### src/rtl/note_seq_pkg.sv
// note_seq_pkg: sequencer state encoding and note word field layout.
package note_seq_pkg;
    typedef enum logic [2:0] {IDLE, FETCH, LOAD, PLAY, GAP, PAUSED, DONE} state_t;
    localparam int DUR_MSB = 11;
    localparam int DUR_LSB = 8;
    localparam int TONE_MSB = 7;
    localparam int TONE_LSB = 0;
    localparam logic [11:0] END_WORD = 12'h000;
endpackage

### src/rtl/tick_gen.sv
// tick_gen: enable-gated modulo-DIV counter that pulses tick on the cycle it wraps.
module tick_gen #(
    parameter int DIV = 4
) (
    input  logic clk,
    input  logic rstn,
    input  logic en,
    input  logic clr,
    output logic tick
);
    localparam int W = $clog2(DIV);
    logic [W-1:0] cnt_q, cnt_d;
    assign tick = en && !clr && (cnt_q == W'(DIV - 1));
    always_comb cnt_d = (clr || tick) ? '0 : en ? cnt_q + W'(1) : cnt_q;
    always_ff @(posedge clk or negedge rstn)
        if (!rstn) cnt_q <= '0;
        else cnt_q <= cnt_d;
endmodule

### src/rtl/note_sequencer.sv
// note_sequencer: beat-timed note ROM player with pause/stop and end-of-song detection.
// Define NOTE_SEQ_LOOP_EN to restart from address 0 after each song end instead of idling.
module note_sequencer
    import note_seq_pkg::*;
#(
    parameter int ADDR_W = 9,
    parameter int DATA_W = 12,
    parameter int TICK_DIV = 6_250_000,
    parameter int GAP_CYC = 0
) (
    input  logic              clk,
    input  logic              rstn,
    input  logic              play,
    input  logic              pause,
    input  logic              stop,
    output logic [ADDR_W-1:0] rom_addr,
    input  logic [DATA_W-1:0] rom_data,
    output logic [7:0]        tone_code,
    output logic              tone_valid,
    output logic              busy,
    output logic              song_done
);
    localparam int GW = (GAP_CYC > 1) ? $clog2(GAP_CYC) : 1;
    state_t state_q, state_d;
    logic [ADDR_W-1:0] addr_q, addr_d;
    logic [7:0] tone_q, tone_d;
    logic [3:0] dur_q, dur_d, dur_in;
    logic [GW-1:0] gap_q, gap_d;
    logic valid_q, valid_d, busy_q, busy_d, done_q, done_d;
    logic tick, note_end, last_addr;

    // The beat counter only runs in PLAY, holds in PAUSED and restarts for every note.
    tick_gen #(.DIV(TICK_DIV)) u_tick (
        .clk(clk),
        .rstn(rstn),
        .en(state_q == PLAY),
        .clr(stop || ((state_q != PLAY) && (state_q != PAUSED))),
        .tick(tick)
    );

    assign dur_in = rom_data[DUR_MSB:DUR_LSB];
    assign note_end = tick && (dur_q == 4'd1);
    assign last_addr = &addr_q;

    always_comb begin
        state_d = state_q;
        addr_d = addr_q;
        tone_d = tone_q;
        dur_d = tick ? dur_q - 4'd1 : dur_q;
        gap_d = gap_q;
        if (stop) begin
            state_d = IDLE;
            addr_d = '0;
            dur_d = '0;
        end else begin
            case (state_q)
                IDLE: state_d = play ? FETCH : IDLE;
                FETCH: state_d = LOAD;
                LOAD: begin
                    if (rom_data == DATA_W'(END_WORD)) begin
                        state_d = DONE;
                    end else begin
                        state_d = PLAY;
                        tone_d = rom_data[TONE_MSB:TONE_LSB];
                        dur_d = (dur_in == 4'd0) ? 4'd1 : dur_in;
                    end
                end
                // Finishing a note wins over pause; the top address ends the song rather than wrapping.
                PLAY: begin
                    if (note_end) begin
                        state_d = last_addr ? DONE : (GAP_CYC > 0) ? GAP : FETCH;
                        addr_d = last_addr ? addr_q : addr_q + ADDR_W'(1);
                        gap_d = '0;
                    end else if (pause) begin
                        state_d = PAUSED;
                    end
                end
                GAP: begin
                    gap_d = gap_q + GW'(1);
                    state_d = (gap_q == GW'(GAP_CYC - 1)) ? FETCH : GAP;
                end
                PAUSED: state_d = (play && !pause) ? PLAY : PAUSED;
                DONE: begin
                    addr_d = '0;
`ifdef NOTE_SEQ_LOOP_EN
                    state_d = FETCH;
`else
                    state_d = IDLE;
`endif
                end
                default: state_d = IDLE;
            endcase
        end
        if (state_d == IDLE) tone_d = '0;
        valid_d = (state_d == PLAY);
        busy_d = (state_d != IDLE);
        done_d = (state_d == DONE);
    end

    always_ff @(posedge clk or negedge rstn) begin
        if (!rstn) begin
            state_q <= IDLE;
            addr_q <= '0;
            tone_q <= '0;
            dur_q <= '0;
            gap_q <= '0;
            valid_q <= 1'b0;
            busy_q <= 1'b0;
            done_q <= 1'b0;
        end else begin
            state_q <= state_d;
            addr_q <= addr_d;
            tone_q <= tone_d;
            dur_q <= dur_d;
            gap_q <= gap_d;
            valid_q <= valid_d;
            busy_q <= busy_d;
            done_q <= done_d;
        end
    end

    assign rom_addr = addr_q;
    assign tone_code = tone_q;
    assign tone_valid = valid_q;
    assign busy = busy_q;
    assign song_done = done_q;
endmodule

### config.mk
export PLATFORM = ihp-sg13g2
export DESIGN_NAME = note_sequencer
export DESIGN_NICKNAME = d
export VERILOG_FILES = /design/src/rtl/note_seq_pkg.sv /design/src/rtl/tick_gen.sv /design/src/rtl/note_sequencer.sv
export SDC_FILE = /design/constraint.sdc
export NUM_CORES = 1
export LEC_CHECK = 0
export BUFFER_PORTS_ARGS = -buffer_cell sg13g2_buf_1
export CAP_MARGIN = 20
export CORE_MARGIN = 24
export CORE_UTILIZATION = 55
export DETAILED_ROUTE_END_ITERATION = 8
export MAX_ROUTING_LAYER = Metal4
export PLACE_DENSITY = 0.82
export SLEW_MARGIN = 20
export SYNTH_ARGS = -nofsm -noshare
export SYNTH_HDL_FRONTEND = slang
export SYNTH_HIERARCHICAL = 1
export SYNTH_SLANG_ARGS = --single-unit
export TNS_END_PERCENT = 10
### constraint.sdc
create_clock -name clk -period 6 [get_ports clk]
set_clock_uncertainty 0.05 [all_clocks]
set_input_delay 1.2 -clock clk [delete_from_list [all_inputs] [get_ports clk]]
set_output_delay 1.2 -clock clk [all_outputs]
set_load 0.01 [all_outputs]
==> flow_summary.toml, run 1 <==
[clock_network]
post_cts.resized_instances = 0
post-cts-setup-buffer-count = 0
clk_buf_depth = 2
clock_tree_from_tritoncts = "done"
worstSkewPairLatency_ps = 240
cts.reportedPaths.clkPinSlew_ps = 50
clock_sinks = 51
clockRootBuffer = "sg13g2_buf_4"
post_cts_hold_buffer_count = 0
cts_buffers = 9
ctsHtreeMaxLevel = 3

[sta]
hold_violations = 0
hold_ws_ps = 264
setup_tns_ps = 0
grt_setup_unrepaired = "false"
slew_viol_final = 0
min_period_over_period_pct = 52.0
transition_time_at_the_pin_with_the_least_slew_margin_ps = 636
final_period_minus_worst_setup_slack_ps = 3120
finalSetupViolations = 0
max_slew_headroom_pct = 74.6
drv_fanout = 0
max_freq_mhz = 321

[route]
drc = 0
routed_vias = 2518
postRouteWirelength_um = 9090
first_pass_iters = 4
drt_iter0_drc = 181
routed_wire_length_per_instance_um = 23.9
post_drt_via_cell_ratio = 6.63
number_of_nets_with_antenna_violations_after_detailed_routing = 0

[worst_setup_path]
worstSetupStartpointType = "input port"
worstReg2RegStart = "state_q[0]"
path_cells = "buf_1 > inv_1 > nand3_1 > inv_1 > nand4_1 > nor4_2 > nand3b_1 > or2_1 > a221oi_1 > and4_1 > buf_1 > nor3_1"
cp.arrival_ps = 3180
setup.worst_path.end_class = "register"
worst-path-max-fanout = 8
setup.worst_path.class = "input port to register"
worst_path_dominant_cell_family = "simple AND/OR/NAND/NOR gates"
critPathLaunch = "stop"
critPathMaxStageDelay_ps = 320
cp_num_buf_inv = 4
timing.critical_path.required_ps = 6070
critical-path-slowest-cell = "sg13g2_nor4_2"

[finish]
syn2layout_area_growth_pct = 7.07
antenna_cells = 0
mostFrequentLayoutCell = "sg13g2_buf_1"
final_net_count = 394
layout_cell_share_with_drive_strength_beyond_1_pct = 2.89
layout_common_cells = "sg13g2_buf_1, sg13g2_dfrbpq_1, sg13g2_o21ai_1, sg13g2_nor3_1, sg13g2_nor2_1"
postLayoutCellArea_sq_um = 5660
layout.cells.non_filler = 380

[synthesis]
yosys_register_bits = 51
synth.cell_area_sq_um = 5290
synth.net_count = 345
synthesis.yosys.warnings = 4
netlist-cell-type-count = 28
synthesis.instances = 328
synth.avg_cell_area_sq_um = 16.1
synth.yosys.seq_area_share_pct = 47.3
synth-main-ff-cell = "sg13g2_dfrbpq_1"

[run]
maxcap_viol_count = 0

[global_route]
grt_util_metal4_pct = 0
grt-ovfl-total = 0
grt_util_metal2_pct = 15.9
gr-usage-metal3_pct = 9.19
grt_first_pass_wirelength_um = 15300
grt_pass1_vias = 2519
grt_usage_pct = 8.45
grt-busiest-layer = "Metal2"
grt_max_degree = 9
number_of_antenna_violations_at_the_first_check_in_global_routing = 0

[power_and_ir_drop]
power.ir.vdd_worst_v = 0.00126
p_leak_nw = 247
power-per-cell-area_nw_per_um2 = 127

[floorplanning]
tapcell.inserted = 0
fp.dieH_um = 146
design.core.area_sq_um = 9250
floorplan.rows = 25
die_width_um = 146
start_util_pct = 57.1
die-area_sq_um = 21300
design.portCount = 37

[placed_design]
placement.cell_area_sq_um = 5500
dp_cells = 366
globalplace.congestion = 0.645
place_hpwl_um = 7110
port_buffers = 36

[worst_hold_path]
hold_path.class = "register to register"
hold_start = "tone_code[7]"

[run_status]
status = "finished clean"
-- Yosys cell counts (7+ instances only) --
library cell | n | area share (%)
sg13g2_nand2b_1 | 8 | 1.4
sg13g2_nor2b_1 | 8 | 1.4
sg13g2_o21ai_1 | 31 | 5.3
sg13g2_dfrbpq_1 | 51 | 47
sg13g2_buf_2 | 11 | 1.9
sg13g2_a221oi_1 | 15 | 4.1
sg13g2_and3_1 | 7 | 1.7
sg13g2_nand2_1 | 16 | 2.2
sg13g2_nor4_1 | 7 | 1.4
sg13g2_a21oi_1 | 15 | 2.6
sg13g2_inv_1 | 10 | 1.0
sg13g2_nand3_1 | 13 | 2.2
sg13g2_nor3_1 | 24 | 4.1
sg13g2_and2_1 | 12 | 2.1
sg13g2_nand4_1 | 15 | 3.1
sg13g2_xor2_1 | 11 | 3.0
sg13g2_nor2_1 | 18 | 2.5
sg13g2_buf_1 | 11 | 1.5
sg13g2_or3_1 | 11 | 2.6
-- stage by stage --
step / power (W) / utilization (%) / worst slack, ps
4_1_cts: 0.000725 / 61.2 / 2930
3_3_place_gp: 0.000593 / 59.5 / 2760
6_report: 0.000720 / 61.2 / 2880
5_1_grt: 0.000751 / 61.2 / 2690
2_1_floorplan: 0.000568 / - / 3130
3_5_place_dp: 0.000596 / 59.5 / 2700
-- logic make-up after synthesis --
family	Yosys count	share of synthesized area, %
and+or+nand+nor	159	29.4
AOI/OAI and AO/OA	66	13.0
DFF	51	47.3
xor gates and xnor gates	17	4.67
buffers and inverters	35	5.59
-- metal layers --
metal	share of wire (%)	wire, um
Metal2	52	4740
Metal3	44	3960
Metal4	4.3	391
Metal5	0	0
-- flip-flops by register name (all words and copies together) (netlist names) --
| name | count |
|---|---|
| state_q | 3 |
| tone_code | 8 |
| tone_valid | 1 |
| song_done | 1 |
| busy | 1 |
| dur_q | 4 |
| gap_q | 1 |
| u_tick/cnt_q | 23 |
| rom_addr | 9 |
-- cell type report --
| type | instances | area, sq um |
|---|---|---|
| fillers | 478 | 3590 |
| inverters | 10 | 54.4 |
| repair buffers | 63 | 457 |
| flip-flops and latches | 51 | 2500 |
| multi-input cells | 242 | 2490 |
| clock buffers | 9 | 131 |
| clock inverters | 5 | 27.2 |
-- where the power goes --
| part | internal [W] | switching (W) |
|---|---|---|
| clock network | 0.0000578 | 0.0000725 |
| logic | 0.0000371 | 0.0000587 |
| registers | 0.000486 | 0.00000815 |
| total | 0.000581 | 0.000139 |
-- path summary, 6_finish.rpt --
check | to | slack (ps) | cells past startpoint
hold / removal | tone_code[7] | 260 | 2
max in group asynchronous | rom_addr[8] | 3960 | 4
setup reg to reg | tone_code[0] | 3490 | 11
setup / recovery | tone_code[0] | 2880 | 12
hold reg to reg | tone_code[7] | 260 | 2
min in group asynchronous | tone_code[0] | 1180 | 1
-- tightest hold or removal path, stage by stage (launching register included) --
cell and delay, ps:
sg13g2_dfrbpq_1 180, sg13g2_a21oi_1 70, sg13g2_nor3_1 30
Power figures use the tool's default switching activity.
==> run 2, diff against run 1 <==
==> constraint.sdc (replaced) <==
create_clock -name clk -period 3.1 [get_ports clk]
set_clock_uncertainty 0.05 [all_clocks]
set_input_delay 0.62 -clock clk [delete_from_list [all_inputs] [get_ports clk]]
set_output_delay 0.62 -clock clk [all_outputs]
set_load 0.01 [all_outputs]
==> run 2 against run 1 <==
  * Sequential power up 93%
  * Combinational power up 99%
  * Utilization up 0.24 points
==> flow_summary.toml, run 2 (same netlist as run 1, synthesis figures left out) <==
[floorplanning]
design.core.area_sq_um = 9250
die-area_sq_um = 21300
start_util_pct = 57.1
design.portCount = 37
tapcell.inserted = 0
die_width_um = 146
floorplan.rows = 25
fp.dieH_um = 146

[finish]
antenna_cells = 0
nFillCells = 496
syn2layout_area_growth_pct = 7.48
layout_common_cells = "sg13g2_buf_1, sg13g2_dfrbpq_1, sg13g2_o21ai_1, sg13g2_nor3_1, sg13g2_nor2_1"
multiInputGateArea_sq_um = 2490
layout_cell_share_with_drive_strength_beyond_1_pct = 2.87
mostFrequentLayoutCell = "sg13g2_buf_1"
final_net_count = 397
final-seq-area_sq_um = 2500
registers.top_by_ff_count = "u_tick/cnt_q"
postLayoutCellArea_sq_um = 5680
largest_register_ffs = 23
layout.cells.non_filler = 383

[sta]
max_slew_headroom_pct = 76.3
max_freq_mhz = 401
hold_violations = 0
drv_fanout = 0
setup_tns_ps = 0
min_period_over_period_pct = 80.4
final_period_minus_worst_setup_slack_ps = 2490
transition_time_at_the_pin_with_the_least_slew_margin_ps = 594
slew_viol_final = 0
finalSetupViolations = 0
grt_setup_unrepaired = "false"

[worst_setup_path]
worst_path_dominant_cell_family = "simple AND/OR/NAND/NOR gates"
worstReg2RegStart = "state_q[0]"
reg2reg_depth = 11
critical_path_cell_count = 12
cp.arrival_ps = 2540
worst-path-max-fanout = 8
cp_num_buf_inv = 4
timing.critical_path.required_ps = 3150
setup.worst_path.end_class = "register"
critPathLaunch = "stop"
endpoint_of_the_most_critical_register_to_register_path = "tone_code[7]"
worstSetupStartpointType = "input port"
cp-endpoint = "tone_code[7]"
path_cells = "buf_1 > inv_1 > nand3_1 > inv_1 > nand4_1 > nor4_2 > nand3b_1 > or2_1 > a221oi_1 > and4_1 > buf_1 > nor3_1"
setup.worst_path.class = "input port to register"
critical-path-slowest-cell = "sg13g2_a221oi_1"
r2r_slack_ps = 680
critPathMaxStageDelay_ps = 230

[placed_design]
dp_cells = 369
port_buffers = 36
placement.cell_area_sq_um = 5520
place_hpwl_um = 7070
globalplace.congestion = 0.657

[global_route]
grt-ovfl-total = 0
number_of_antenna_violations_at_the_first_check_in_global_routing = 0
grt_max_degree = 9
grt_usage_pct = 8.30
grt_pass1_vias = 2562
grt_first_pass_wirelength_um = 15100

[route]
post_drt_via_cell_ratio = 6.64
dr_wl_metal3_um = 4150
drc = 0
drt_iter0_drc = 187
number_of_nets_with_antenna_violations_after_detailed_routing = 0
detail_route.wirelength.metal2_um = 4680
first_pass_iters = 4
metal4_routed_length_um = 249
routed_vias = 2542
postRouteWirelength_um = 9080
routed_wire_length_per_instance_um = 23.7
maxUsedRoutingLayer = "Metal4"

[clock_network]
worstSkewPairLatency_ps = 230
post_cts_hold_buffer_count = 0
clock_tree_from_tritoncts = "done"
post_cts.resized_instances = 0
cts_buffers = 9
cts.reportedPaths.clkPinSlew_ps = 50
clockRootBuffer = "sg13g2_buf_4"
clock_sinks = 51
clk_buf_depth = 2
post-cts-setup-buffer-count = 0
ctsHtreeMaxLevel = 3

[run_status]
status = "finished clean"

[power_and_ir_drop]
power.ir.vdd_worst_v = 0.00193
p_leak_nw = 243
power-per-cell-area_nw_per_um2 = 246

[run]
maxcap_viol_count = 0

[worst_hold_path]
hold_path.class = "register to register"
## run 2: cell types whose count changed in the layout (fill, tap and decap cells not counted)
cell,previous run,this run
sg13g2_buf_1,63,66
## run 2: per-layer routing
metal / track usage (%) / up-vias
Metal2: 15.0 / 1143
Metal1: - / 1342
Metal4: 0 / 0
Metal5: - / -
Metal3: 9.52 / 57
## run 2: layout make-up
cell class	count	area share, %
Clock buffer	9	2.30
Clock inverter	5	0.479
Inverter	10	0.958
Multi-Input combinational cell	242	43.9
Sequential cell	51	44.0
Timing Repair Buffer	66	8.43
## run 2: worst register-to-register path: stages, from the launching register on
cell,delay (ps)
sg13g2_dfrbpq_1,230
sg13g2_nand3b_1,190
sg13g2_inv_1,210
sg13g2_and4_1,270
sg13g2_nand2_1,90
sg13g2_nor4_2,210
sg13g2_nand3b_1,180
sg13g2_or2_1,170
sg13g2_a221oi_1,230
sg13g2_and4_1,200
sg13g2_buf_1,180
sg13g2_nor3_1,90
## run 2: power breakdown
group / internal [W] / switching (W)
Sequential: 0.000940 / 0.0000150
Combinational: 0.0000730 / 0.000118
Clock: 0.000112 / 0.000140
## run 2: worst min path at each step
stage	from	endpoint	slack, ps	cells past startpoint
final	tone_code[0]	tone_code[0]	260	2
after global routing	tone_code[1]	tone_code[1]	280	2
after CTS	tone_code[4]	tone_code[4]	260	2
after detailed placement	tone_code[4]	tone_code[4]	250	2
after global placement	tone_code[0]	tone_code[0]	250	2
after floorplan	gap_q	gap_q	240	2
## run 2: through the flow
| stage | utilization [%] | power, W | hold slack (ps) | setup WS [ps] |
|---|---|---|---|---|
| 6_report | 61.4 | 0.00140 | 262 | 609 |
| 5_1_grt | 61.4 | 0.00145 | 284 | 466 |
| 4_1_cts | 61.4 | 0.00140 | 265 | 672 |
| 3_5_place_dp | 59.7 | 0.00116 | 250 | 420 |
| 3_3_place_gp | 59.7 | 0.00115 | 247 | 556 |
| 2_1_floorplan | - | 0.00110 | 238 | 806 |
==> run 3, diff against run 2 <==
--- a/config.mk
+++ b/config.mk
@@ -8,7 +8,7 @@
 export BUFFER_PORTS_ARGS = -buffer_cell sg13g2_buf_1
 export CAP_MARGIN = 20
 export CORE_MARGIN = 24
-export CORE_UTILIZATION = 55
+export CORE_UTILIZATION = 53
 export DETAILED_ROUTE_END_ITERATION = 8
 export MAX_ROUTING_LAYER = Metal4
 export PLACE_DENSITY = 0.82
==> constraint.sdc (replaced) <==
create_clock -name clk -period 2.13 [get_ports clk]
set_clock_uncertainty 0.05 [all_clocks]
set_input_delay 0.426 -clock clk [delete_from_list [all_inputs] [get_ports clk]]
set_output_delay 0.426 -clock clk [all_outputs]
set_load 0.01 [all_outputs]
==> run 3 against run 2 <==
  * Non-clock buffer count is 13 higher
  * Wire length is 3.9% higher
  * Cell area is 1.8% higher
  * Die area is 2.5% higher
  * Register-to-register slack worse by 530 ps
  * Critical path type is now register to register
  * Worst setup slack worse by 460 ps
  * Clock-buffer cell count stayed put
  * Total power is 46% higher
  * Utilization is 0.12 points lower
  * Sequential power is 46% higher
==> flow_summary.toml, run 3 (same netlist as run 1, synthesis figures left out) <==
[global_route]
grt_max_degree = 9
number_of_antenna_violations_at_the_first_check_in_global_routing = 0
grt_first_pass_wirelength_um = 15200
grt-ovfl-total = 0
grt_usage_pct = 8.30
grt_pass1_vias = 2598

[floorplanning]
fp.dieH_um = 148
die_width_um = 148
floorplan.rows = 25
design.core.area_sq_um = 9430
die-area_sq_um = 21900
design.portCount = 37
start_util_pct = 56.0
tapcell.inserted = 0

[route]
number_of_nets_with_antenna_violations_after_detailed_routing = 0
dr_wl_metal3_um = 4130
routed_wire_length_per_instance_um = 23.8
metal4_routed_length_um = 380
drc = 0
drt_iter0_drc = 157
detail_route.wirelength.metal2_um = 4930
postRouteWirelength_um = 9440
first_pass_iters = 4
post_drt_via_cell_ratio = 6.62
routed_vias = 2623

[finish]
mostFrequentLayoutCell = "sg13g2_buf_1"
nFillCells = 515
antenna_cells = 0
largest_register_ffs = 23
syn2layout_area_growth_pct = 9.37
final_net_count = 410
registers.top_by_ff_count = "u_tick/cnt_q"
postLayoutCellArea_sq_um = 5780
finalCoreUtilization_pct = 61.3
layout_cell_share_with_drive_strength_beyond_1_pct = 3.54
layout_common_cells = "sg13g2_buf_1, sg13g2_dfrbpq_1, sg13g2_o21ai_1, sg13g2_nor3_1, sg13g2_nor2_1"

[worst_setup_path]
cp.arrival_ps = 2040
setup.worst_path.end_class = "register"
worstSetupStartpointType = "register"
worst-path-max-fanout = 8
timing.critical_path.required_ps = 2190
setup.worst_path.class = "register to register"

[power_and_ir_drop]
power-per-cell-area_nw_per_um2 = 354
power.ir.vdd_worst_v = 0.00387
finalPower_w = 0.00204
p_leak_nw = 247

[placed_design]
port_buffers = 36
globalplace.congestion = 0.692
placement.cell_area_sq_um = 5590
place_hpwl_um = 7330

[sta]
finalSetupViolations = 0
slew_viol_final = 0
max_freq_mhz = 504
transition_time_at_the_pin_with_the_least_slew_margin_ps = 509
hold_violations = 0
hold_ws_ps = 260
final_period_minus_worst_setup_slack_ps = 1980
min_period_over_period_pct = 93.1
max_slew_headroom_pct = 79.7
drv_fanout = 0

[clock_network]
worstSkewPairLatency_ps = 230
clk_buf_depth = 2
cts.reportedPaths.clkPinSlew_ps = 50
post_cts_hold_buffer_count = 0
ctsHtreeMaxLevel = 3
clock_tree_from_tritoncts = "done"
clockRootBuffer = "sg13g2_buf_4"
clock_sinks = 51
cts_buffers = 9

[worst_hold_path]
hold_path.class = "register to register"

[run]
maxcap_viol_count = 0

[run_status]
status = "finished clean"
==> run 3: cell count changes in the layout (fill, tap and decap cells not counted), sizes merged <==
| cell | previous run | this run |
|---|---|---|
| buf | 75 | 88 |
==> run 3: cell type report <==
class                   instances  area, sq um  share of cell area (%)
clock inverters                 5         27.2                   0.471
inverters                      10         56.2                   0.973
multi-input cells             242         2490                    43.1
repair buffers                 79          577                    9.98
flip-flops and latches         51         2500                    43.2
clock buffers                   9          131                    2.26
==> run 3: path summary, 6_finish.rpt <==
path | slack [ps] | end | start | depth (start not counted)
worst min-delay path | 260 | tone_code[1] | tone_code[1] | 2
worst min register to register | 260 | tone_code[1] | tone_code[1] | 2
worst max register to register | 150 | tone_code[0] | state_q[0] | 11
worst max-delay path | 150 | tone_code[0] | state_q[0] | 11
max in group asynchronous | 1090 | tone_code[2] | rstn | 3
min in group asynchronous | 400 | tone_code[5] | rstn | 1
==> run 3: timing repair <==
| action | 4_1_cts | 5_1_grt |
|---|---|---|
| setup buffers | 0 | 4 |
| endpoints found under the setup margin | 0 | 8 |
| gates resized for setup | 0 | 2 |
==> run 3: worst max-delay path: stages, from the launching register on <==
cell,delay (ps)
sg13g2_dfrbpq_1,220
sg13g2_nand3b_1,150
sg13g2_inv_2,110
sg13g2_and4_1,210
sg13g2_nand2_1,70
sg13g2_nor4_2,120
sg13g2_nand3b_1,160
sg13g2_or2_1,160
sg13g2_a221oi_1,210
sg13g2_and4_1,210
sg13g2_buf_2,130
sg13g2_nor3_1,60
==> run 3: routing by layer <==
layer | global-route usage, % | vias up | part of all wire (%)
Metal5 | - | - | 0
Metal4 | 0.232 | 0 | 4.0
Metal3 | 9.24 | 77 | 44
Metal2 | 15.2 | 1184 | 52
Metal1 | - | 1362 | -
==> run 3: metrics by stage <==
| stage | setup TNS [ps] | worst slack (ps) | instances |
|---|---|---|---|
| 2_1_floorplan | 0 | 7.93 | 328 |
| 3_3_place_gp | 0 | 68.1 | 378 |
| 3_5_place_dp | 0 | 1.76 | 378 |
| 4_1_cts | 0 | 143 | 392 |
| 5_1_grt | -366 | -64.8 | 396 |
| 6_report | 0 | 148 | 396 |
==> run 3: power breakdown <==
part / total, W / switching (W) / internal [W]
logic: 0.000287 / 0.000174 / 0.000113
registers: 0.00139 / 0.0000228 / 0.00137
clock network: 0.000367 / 0.000204 / 0.000163
total: 0.00204 / 0.000401 / 0.00164
